[src/rtl/five_bit_serial_subtractor.sv]
// five_bit_serial_subtractor
//   Bit-serial 5-bit unsigned subtractor (a - b mod 32), one bit per clock,
//   LSB first, with a start/done handshake. The result is registered and
//   held until the next accepted operation completes.
//
// Ports
//   clk     in   system clock, rising edge
//   rst_n   in   synchronous active-low reset
//   start   in   request; accepted only in IDLE
//   a       in   [4:0] minuend, sampled on the accepting edge
//   b       in   [4:0] subtrahend, sampled on the accepting edge
//   busy    out  high in SUB and DONE
//   done    out  one-cycle pulse when the result becomes valid
//   diff    out  [4:0] (a - b) mod 32
//   borrow  out  1 when a < b (unsigned)
//   zero    out  1 when diff == 0
module five_bit_serial_subtractor (
    input  logic       clk,
    input  logic       rst_n,
    input  logic       start,
    input  logic [4:0] a,
    input  logic [4:0] b,
    output logic       busy,
    output logic       done,
    output logic [4:0] diff,
    output logic       borrow,
    output logic       zero
);

    typedef enum logic [1:0] {
        ST_IDLE = 2'd0,
        ST_SUB  = 2'd1,
        ST_DONE = 2'd2
    } state_t;

    state_t     state_q, state_d;
    logic [4:0] sa_q, sa_d;
    logic [4:0] sb_q, sb_d;
    logic [4:0] sd_q, sd_d;
    logic       br_q, br_d;
    logic [2:0] cnt_q, cnt_d;
    logic [4:0] diff_q, diff_d;
    logic       borrow_q, borrow_d;
    logic       zero_q, zero_d;

    // One full-subtractor bit-step on the current LSBs.
    logic       d_bit;
    logic       br_next;
    logic [4:0] sd_next;

    assign d_bit   = sa_q[0] ^ sb_q[0] ^ br_q;
    assign br_next = (~sa_q[0] & sb_q[0]) | (~(sa_q[0] ^ sb_q[0]) & br_q);
    // Result enters at the MSB so that after five steps bit 0 sits at SD[0].
    assign sd_next = {d_bit, sd_q[4:1]};

    always_ff @(posedge clk) begin
        if (!rst_n) begin
            state_q  <= ST_IDLE;
            sa_q     <= '0;
            sb_q     <= '0;
            sd_q     <= '0;
            br_q     <= 1'b0;
            cnt_q    <= '0;
            diff_q   <= '0;
            borrow_q <= 1'b0;
            zero_q   <= 1'b0;
        end else begin
            state_q  <= state_d;
            sa_q     <= sa_d;
            sb_q     <= sb_d;
            sd_q     <= sd_d;
            br_q     <= br_d;
            cnt_q    <= cnt_d;
            diff_q   <= diff_d;
            borrow_q <= borrow_d;
            zero_q   <= zero_d;
        end
    end

    always_comb begin
        state_d  = state_q;
        sa_d     = sa_q;
        sb_d     = sb_q;
        sd_d     = sd_q;
        br_d     = br_q;
        cnt_d    = cnt_q;
        diff_d   = diff_q;
        borrow_d = borrow_q;
        zero_d   = zero_q;

        unique case (state_q)
            ST_IDLE: begin
                if (start) begin
                    sa_d    = a;
                    sb_d    = b;
                    br_d    = 1'b0;
                    cnt_d   = '0;
                    state_d = ST_SUB;
                end
            end
            ST_SUB: begin
                sa_d  = {1'b0, sa_q[4:1]};
                sb_d  = {1'b0, sb_q[4:1]};
                sd_d  = sd_next;
                br_d  = br_next;
                cnt_d = cnt_q + 3'd1;
                // Outputs change only on the step that produces bit 4.
                if (cnt_q == 3'd4) begin
                    diff_d   = sd_next;
                    borrow_d = br_next;
                    zero_d   = (sd_next == '0);
                    state_d  = ST_DONE;
                end
            end
            ST_DONE: begin
                state_d = ST_IDLE;
            end
            default: begin
                state_d = ST_IDLE;
            end
        endcase
    end

    assign busy   = (state_q == ST_SUB) || (state_q == ST_DONE);
    assign done   = (state_q == ST_DONE);
    assign diff   = diff_q;
    assign borrow = borrow_q;
    assign zero   = zero_q;

endmodule

[config.mk]
export PLATFORM = ihp-sg13g2
export DESIGN_NAME = five_bit_serial_subtractor
export DESIGN_NICKNAME = d
export VERILOG_FILES = /design/src/rtl/five_bit_serial_subtractor.sv
export SDC_FILE = /design/constraint.sdc
export NUM_CORES = 1
export LEC_CHECK = 0
export ABC_CLOCK_PERIOD_IN_PS = 1450
export BUFFER_PORTS_ARGS = -buffer_cell sg13g2_buf_2
export CORE_AREA = 35 35 101 104
export CTS_BUF_LIST = sg13g2_buf_4 sg13g2_buf_8 sg13g2_buf_16
export DETAILED_ROUTE_END_ITERATION = 10
export DIE_AREA = 0 0 136 139
export PLACE_DENSITY_LB_ADDON = 0.08
export SLEW_MARGIN = 40
export SYNTH_ARGS = -nofsm -noshare
export SYNTH_HDL_FRONTEND = slang
export SYNTH_SLANG_ARGS = --single-unit
export TNS_END_PERCENT = 100
[constraint.sdc]
create_clock -name clk -period 1.45 [get_ports clk]
set_input_delay 0.145 -clock clk [delete_from_list [all_inputs] [get_ports clk]]
set_output_delay 0.145 -clock clk [all_outputs]
set_load 0.005 [all_outputs]
==> flow_summary.toml, run 1 <==
[final_layout]
nets = 212
antenna_cells = 0
drive_gt1_share_pct = 14.1
areaGrowthSynthToFinish_pct = 16.2
fillerInstances = 196

[clock_network]
worstSkewPairLatency_ps = 190
cts_sinks = 27
cts_made_buffers = 5
cts_root_buffer = "buf_4"
cts_buffer_depth = 2
htreeDepth = 2
post_cts_resized = 0
clkSlewWorstSetupHoldPaths_ps = 50
ctsHoldBuffers = 0
post-cts-setup-buffers = 0
cts_tree = "built"

[worst_setup_path]
crit_fanout = 8
critical_path_class = "register to register"
reg2reg_slack_ps = 320
path_cells = "buf_1 > o21ai_1 > buf_1 > a22oi_1 > nor2_1"
cp_slowest_cell = "o21ai_1"
cp_common_cell = "buf_1"
worstPathRequired_ps = 1520
cp_slowest_stage_delay_ps = 270
cp_top_family = "compound AO/OA/AOI/OAI gates"
arrival_ps = 1200
end_kind = "register"
r2r_cells = 5
crit_buf_inv = 2
startpoint_type = "register"
crit_cells = 5

[place]
port_buffers = 21
place_hpwl_mm = 3.44
gp_congestion = 0.513

[global_route]
grt_pass1_wl_mm = 6.60
overflow = 0
grt_pass1_vias = 1063
grt.total_usage_pct = 3.11
antenna_found_initial = 0
grt_max_degree = 9

[route]
routed-wl-metal3_mm = 1.88
wl_metal4_um = 76
dr.pass1.iters = 4
drc = 0
drt-metal2-wl_mm = 2.39
first_iter_violations = 93
wl_mm = 4.35
vias = 1096
routed_via_density = 5.54
wire_per_inst_um = 21.9
antenna_left = 0

[synth]
ys_top_cells_by_area = "dfrbpq_1 (53%), nand2_1 (8.2%), a21oi_1 (6.6%)"
ys_seq_area_share_pct = 53.4
synth.distinct_cells = 25
synth_top_cell_area_share_pct = 53.4
synth_top_area_cell = "dfrbpq_1"
netlist_area_sq_um = 2470
synth_most_common_cell = "nand2_1"
synth_xor_area_share_pct = 1.17
synth.avg_cell_area_sq_um = 17.1
yosysWarnings = 1
synthFlopType = "dfrbpq_1"
synth_cells = 145
synth_commonest_cells = "nand2_1 (28), dfrbpq_1 (27), a21oi_1 (18)"
synth.area.mux_share_pct = 6.60
yosys.area_share.simple_pct = 22.1
synth_comb_area_leader = "simple AND/OR/NAND/NOR gates"
ys_ff_latch = 27
synth-compound-area-share_pct = 11.1

[power_and_ir_drop]
finalPower_w = 0.00144
clkPwrFrac_pct = 19.7
vdd_ir_drop_max_mv = 3.78
pwr-share-comb_pct = 7.4
switching_share_pct = 15.5
p_leak_nw = 99.2
p_sw_w = 0.000222
p_int_w = 0.00121
seqPwrFrac_pct = 72.9
power_density_nw_per_um2 = 499

[hold_path]
min_path_cells = 2
hp-class = "input pin to register"

[run_status]
outcome = "complete, no violations"

[die]
fp.dieW_um = 136
boundaryPins = 22
die_y_um = 139
initial_core_util_pct = 58.6
coreArea_sq_um = 4230
rows = 17
nWellTaps = 0
die-area_sq_um = 18900

[sta]
slew_headroom_pct = 88.3
clock_skew_ps = 4.35
tns_ps = 0
tightest_slew_ps = 293
rsz0062_at_grt = "no"
finalCriticalPeriod_ps = 1130
fmax_ghz = 0.889
final-hold-violation-count = 0
slew_violations = 0
setup_viol_count_final = 0
drv_fanout = 0
period_share_pct = 77.6

[run]
cap_violations = 0
-- final timing paths --
path | from | to
setup reg to reg | state_q[0] | cnt_q[2]
hold reg to reg | sb_q[1] | sb_q[1]
hold / removal | rst_n | sb_q[4]
setup / recovery | state_q[0] | cnt_q[2]
-- sequential cells by signal, summed over array words and instances, names as in the netlist --
signal   count
diff         5
sb_q         5
borrow       1
sa_q         5
cnt_q        3
br_q         1
sd_q         4
zero         1
state_q      2
-- through the flow --
stage	cells	utilization, %	cell area [sq um]	hold WS [ps]	worst slack, ps
6_report	198	68.1	2880	135	325
3_3_place_gp	192	66.2	2800	282	384
4_1_cts	198	68.1	2880	130	329
3_5_place_dp	192	66.2	2800	286	334
5_1_grt	198	68.1	2880	129	231
2_1_floorplan	171	-	2660	232	521
-- layout by cell type, fill, tap and decap left out, drive strengths merged --
cell and instances:
a22oi 5, tiehi 27, nor3 2, mux2 9
o21ai 5, buf 34, dfrbpq 27, inv 4
and3 2, a21o 1, nand2 28, xnor2 1
a21oi 18, nor4 1, and2 2, nand2b 14
nand3 3, xor2 1, nor2b 3, nor2 11
-- cell type report --
cell class | instances | area (sq um) | share of cell area (%)
Inverter | 3 | 16.3 | 0.568
Sequential cell | 27 | 1320 | 46.0
Clock inverter | 1 | 5.44 | 0.189
Timing Repair Buffer | 29 | 249 | 8.64
Tie cell | 27 | 196 | 6.81
Multi-Input combinational cell | 106 | 1010 | 35.3
Clock buffer | 5 | 72.6 | 2.52
-- power by group through the flow --
stage	Combinational [W]	Sequential, W	Clock [W]
floorplan	0.0000829	0.00106	0
global placement	0.000101	0.00106	0
global route	0.000117	0.00105	0.000315
detailed placement	0.000104	0.00106	0
CTS	0.000104	0.00105	0.000291
finish	0.000106	0.00105	0.000283
-- routing by layer --
metal	share of wire [%]	vias up	GRT usage, %
Metal5	0	-	0
Metal4	1.7	0	0
Metal3	43	28	4.93
Metal2	55	487	7.75
Metal1	-	581	-
-- worst register-to-register path, stage by stage, from the launching register on --
cell and delay, ps:
dfrbpq_1 230, buf_1 120, o21ai_1 270, buf_1 210, a22oi_1 110, nor2_1 70
-- kinds of logic after synthesis --
| family | after synthesis |
|---|---|
| buffers and inverters | 11 |
| AO/OA/AOI/OAI | 29 |
| XOR/XNOR | 2 |
| other | 1 |
| AND/OR/NAND/NOR | 66 |
| multiplexers | 9 |
| flip-flops | 27 |
Power figures use the tool's default switching activity.
==> run 2, diff against run 1 <==
Settings changed: ABC_AREA set to 1, ABC_CLOCK_PERIOD_IN_PS 1450 to 1050, CORE_AREA 35 35 101 104 to 35 35 102 105, DIE_AREA 0 0 136 139 to 0 0 137 140.
Clock period 1.45 ns to 1.05 ns, I/O delays scaled along.
==> flow_summary.toml, run 2 <==
[sta]
period_share_pct = 91.4
slew_headroom_pct = 89.7
clock_skew_ps = 6.12
finalCriticalPeriod_ps = 959
fmax_ghz = 1.04
final-hold-violation-count = 0
tns_ps = 0
slew_violations = 0
tightest_slew_ps = 258
setup_viol_count_final = 0
rsz0062_at_grt = "no"
drv_fanout = 0

[clock_network]
ctsHoldBuffers = 0
cts_sinks = 27
post_cts_resized = 0
post-cts-setup-buffers = 0
cts_tree = "built"
cts_made_buffers = 5
htreeDepth = 2
cts_root_buffer = "buf_4"
worstSkewPairLatency_ps = 200
clkSlewWorstSetupHoldPaths_ps = 50
cts_buffer_depth = 2

[place]
place_hpwl_mm = 3.41
port_buffers = 21
gp_congestion = 0.498
place_area_sq_um = 2750

[global_route]
grt_pass1_wl_mm = 6.53
grt.total_usage_pct = 3.04
overflow = 0
antenna_found_initial = 0
grt_pass1_vias = 1106
grt_max_degree = 9

[synth]
synth.area.mux_share_pct = 0
synth_xor_area_share_pct = 0.616
synth_comb_area_leader = "compound AO/OA/AOI/OAI gates"
ys_ff_latch = 27
synthFlopType = "dfrbpq_1"
synth_top_area_cell = "dfrbpq_1"
synth_cells = 155
synth-compound-area-share_pct = 18.6
ys_top_cells_by_area = "dfrbpq_1 (56%), o21ai_1 (9.6%), a21oi_1 (8.1%)"
yosysWarnings = 1
synth.distinct_cells = 21
netlist_area_sq_um = 2360
synth_top_cell_area_share_pct = 56.1
synth_most_common_cell = "dfrbpq_1"
synth_commonest_cells = "dfrbpq_1 (27), o21ai_1 (25), inv_1 (22)"
synth.avg_cell_area_sq_um = 15.2
ys_seq_area_share_pct = 56.1
yosys.area_share.simple_pct = 16.4

[worst_setup_path]
cp_top_family = "simple AND/OR/NAND/NOR gates"
arrival_ps = 1020
end_kind = "register"
crit_fanout = 8
cp_slowest_cell = "dfrbpq_1"
cp_slowest_stage_delay_ps = 210
worstPathRequired_ps = 1110
path_cells = "inv_2 > nor2_2 > buf_1 > nor2_1 > a21oi_1 > nand2_1 > o21ai_1"
crit_buf_inv = 2
critical_path_class = "register to register"
startpoint_type = "register"

[run_status]
outcome = "complete, no violations"

[route]
dr.pass1.iters = 4
vias = 1073
drc = 0
wl_mm = 4.09
drt-metal2-wl_mm = 2.25
routed-wl-metal3_mm = 1.80
wire_per_inst_um = 19.3
antenna_left = 0
first_iter_violations = 58
routed_via_density = 5.06
wl_metal4_um = 34

[hold_path]
hp-class = "input pin to register"

[final_layout]
areaGrowthSynthToFinish_pct = 20.1
antenna_cells = 0
drive_gt1_share_pct = 15.1
nets = 226
layout_common_cells = "dfrbpq_1 (27), tiehi (27), o21ai_1 (25), inv_1 (23)"
fin_area_sq_um = 2830

[power_and_ir_drop]
p_leak_nw = 102
vdd_ir_drop_max_mv = 5.22
power_density_nw_per_um2 = 717

[die]
die_y_um = 140
nWellTaps = 0
die-area_sq_um = 19200
rows = 17
initial_core_util_pct = 55.0
fp.dieW_um = 137
boundaryPins = 22
coreArea_sq_um = 4290

[run]
cap_violations = 0
-- run 2: cell count changes in the layout (fill, tap and decap cells not counted), sizes merged, moves of 7 or more --
cell | before | now
inv | 4 | 25
mux2 | 9 | 0
o21ai | 5 | 25
nand2 | 28 | 21
nand2b | 14 | 1
nor2 | 11 | 19
-- run 2: cell families after synthesis --
kind of cell	after synthesis
buf+inv	29
other cells	1
flops	27
xor+xnor	1
compound gates	48
simple gates	49
-- run 2: per-stage QoR --
step	util [%]	hold WS [ps]	cells	total power [W]	worst slack (ps)
3_5_place_dp	64.2	287	206	0.00166	110
2_1_floorplan	-	228	181	0.00161	217
6_report	66.0	94.8	212	0.00203	90.6
3_3_place_gp	64.2	278	206	0.00165	141
4_1_cts	66.0	92.9	212	0.00204	90.7
5_1_grt	66.0	88.8	212	0.00210	12.3
-- run 2: worst paths after layout --
kind | start | endpoint | slack, ps | cells past startpoint
setup / recovery | state_q[0] | sb_q[1] | 90 | 7
hold / removal | b[4] | sb_q[4] | 90 | 3
setup reg to reg | state_q[0] | sb_q[1] | 90 | 7
hold reg to reg | diff[1] | diff[1] | 290 | 2
-- run 2: final cells by class --
cell class / instances / area, sq um
Fill cell: 224 / 1460
Sequential cell: 27 / 1320
Multi-Input combinational cell: 98 / 840
Timing Repair Buffer: 30 / 256
Tie cell: 27 / 196
Inverter: 24 / 138
Clock buffer: 5 / 72.6
Clock inverter: 1 / 5.44
-- run 2: tightest hold or removal path: cells and delay by family --
kind                   cells  cell delay [ps]
AOI/OAI and AO/OA          1               60
and+or+nand+nor            1               40
buffers and inverters      1               60
-- run 2: layer usage --
layer / track usage [%] / share of wire, % / up-vias
Metal1: - / - / 608
Metal2: 7.57 / 55 / 453
Metal4: 0 / 0.83 / 0
Metal3: 4.91 / 44 / 12
Metal5: 0 / 0 / -
-- run 2: where the power goes --
part | internal [W] | total (W) | switching, W
clock network | 0.000179 | 0.000391 | 0.000212
registers | 0.00145 | 0.00147 | 0.0000224
logic | 0.0000594 | 0.000165 | 0.000106
==> run 3, diff against run 2 <==
Settings changed: ABC_CLOCK_PERIOD_IN_PS 1050 to 890.
Clock period 1.05 ns to 0.89 ns, I/O delays scaled along.
==> flow_summary.toml, run 3 (synthesized netlist as in run 2, its figures left out) <==
[run_status]
outcome = "complete, no violations"

[final_layout]
nets = 247
fillerInstances = 212
areaGrowthSynthToFinish_pct = 30.6
stdcell_count = 233
final_common_cell = "buf_2"
antenna_cells = 0
layout_common_cells = "buf_2 (29), tiehi (27), o21ai_1 (25), dfrbpq_1 (25), inv_1 (22)"
drive_gt1_share_pct = 21.5

[sta]
fmax_ghz = 1.14
finalCriticalPeriod_ps = 876
drv_fanout = 0
slew_headroom_pct = 94.0
setup_viol_count_final = 0
tightest_slew_ps = 152
rsz0062_at_grt = "yes"
slew_violations = 0
period_share_pct = 98.5
clock_skew_ps = 4.06
tns_ps = 0
final-hold-violation-count = 0

[route]
dr.pass1.iters = 4
antenna_left = 0
wire_per_inst_um = 18.9
drc = 0
first_iter_violations = 46
routed_via_density = 4.97
wl_mm = 4.41
vias = 1157

[power_and_ir_drop]
vdd_ir_drop_max_mv = 7.47
p_leak_nw = 90.8
power_density_nw_per_um2 = 795

[global_route]
grt_max_degree = 9
grt.total_usage_pct = 3.14
grt_pass1_vias = 1162
grt_pass1_wl_mm = 6.95
overflow = 0
antenna_found_initial = 0

[hold_path]
hp-class = "input pin to register"

[die]
nWellTaps = 0
initial_core_util_pct = 55.0
rows = 17
coreArea_sq_um = 4290
die_y_um = 140
boundaryPins = 22
die-area_sq_um = 19200
fp.dieW_um = 137

[place]
gp_congestion = 0.495
dp_cells = 214
port_buffers = 21
place_hpwl_mm = 3.49

[worst_setup_path]
crit_fanout = 6
worstPathRequired_ps = 960
end_kind = "register"
arrival_ps = 940
startpoint_type = "register"
critical_path_class = "register to register"

[clock_network]
htreeDepth = 2
cts_buffer_depth = 2
cts_made_buffers = 5
cts_sinks = 27
worstSkewPairLatency_ps = 190
clkSlewWorstSetupHoldPaths_ps = 50
ctsHoldBuffers = 0
cts_tree = "built"
cts_root_buffer = "buf_4"

[run]
cap_violations = 0
run 3: cell count changes in the layout (fill, tap and decap cells not counted), moves of 2 or more:
cell / before / now
buf_2: 21 / 29
dfrbpq_2: 0 / 2
dfrbpq_1: 27 / 25
a21oi_1: 21 / 19
buf_1: 9 / 19
buf_8: 0 / 3
a21oi_2: 0 / 2
run 3: routing by layer:
| metal | vias to the layer above | routed length, um | part of all wire [%] | track usage, % |
|---|---|---|---|---|
| Metal5 | - | 0 | 0 | 0 |
| Metal2 | 489 | 2500 | 57 | 7.89 |
| Metal4 | 0 | 83 | 1.9 | 0 |
| Metal3 | 19 | 1830 | 41 | 4.98 |
| Metal1 | 649 | - | - | - |
run 3: repair_timing:
| item | in CTS | in global routing |
|---|---|---|
| gates resized for setup | 3 | 9 |
| setup buffers | 5 | 10 |
| pin swaps | 4 | 5 |
| setup endpoints to repair | 11 | 23 |
run 3: stage by stage:
| step | hold WS, ps | total power (W) | setup slack (ps) | area [sq um] | utilization, % |
|---|---|---|---|---|---|
| floorplan | 212 | 0.00189 | 56.5 | 2550 | - |
| CTS | 75.8 | 0.00242 | -16.9 | 2940 | 68.6 |
| global placement | 276 | 0.00196 | 13.0 | 2820 | 65.8 |
| global route | 84.9 | 0.00253 | -65.1 | 3080 | 71.8 |
| finish | 87.3 | 0.00245 | 13.6 | 3080 | 71.8 |
| detailed placement | 280 | 0.00196 | -31.2 | 2820 | 65.8 |
run 3: where the power goes:
| group | switching (W) | internal (W) | total (W) |
|---|---|---|---|
| Combinational | 0.000144 | 0.000109 | 0.000253 |
| Sequential | 0.0000238 | 0.00171 | 0.00174 |
| Clock | 0.000246 | 0.000211 | 0.000457 |
| Total | 0.000413 | 0.00203 | 0.00245 |
run 3: worst max-delay path, cell delays in order (launching register included):
cell and delay (ps):
dfrbpq_2 210, inv_2 40, nor2_2 70, buf_8 100, inv_8 30, nor2_2 70
buf_2 100, o21ai_1 60, a21oi_1 70
run 3: worst paths after layout:
kind / start / to / slack (ps) / cells past startpoint
max reg2reg: state_q[0] / diff[4] / 10 / 8
min reg2reg: diff[2] / diff[2] / 290 / 2
max: state_q[0] / diff[4] / 10 / 8
min: b[4] / sb_q[4] / 90 / 3
run 3: area by class of cell:
type | count | area (sq um) | share of cell area (%)
clock inverters | 1 | 5.44 | 0.177
repair buffers | 51 | 472 | 15.3
multi-input cells | 98 | 858 | 27.9
clock buffers | 5 | 72.6 | 2.36
tie cells | 27 | 196 | 6.37
flip-flops and latches | 27 | 1330 | 43.1
inverters | 24 | 147 | 4.78
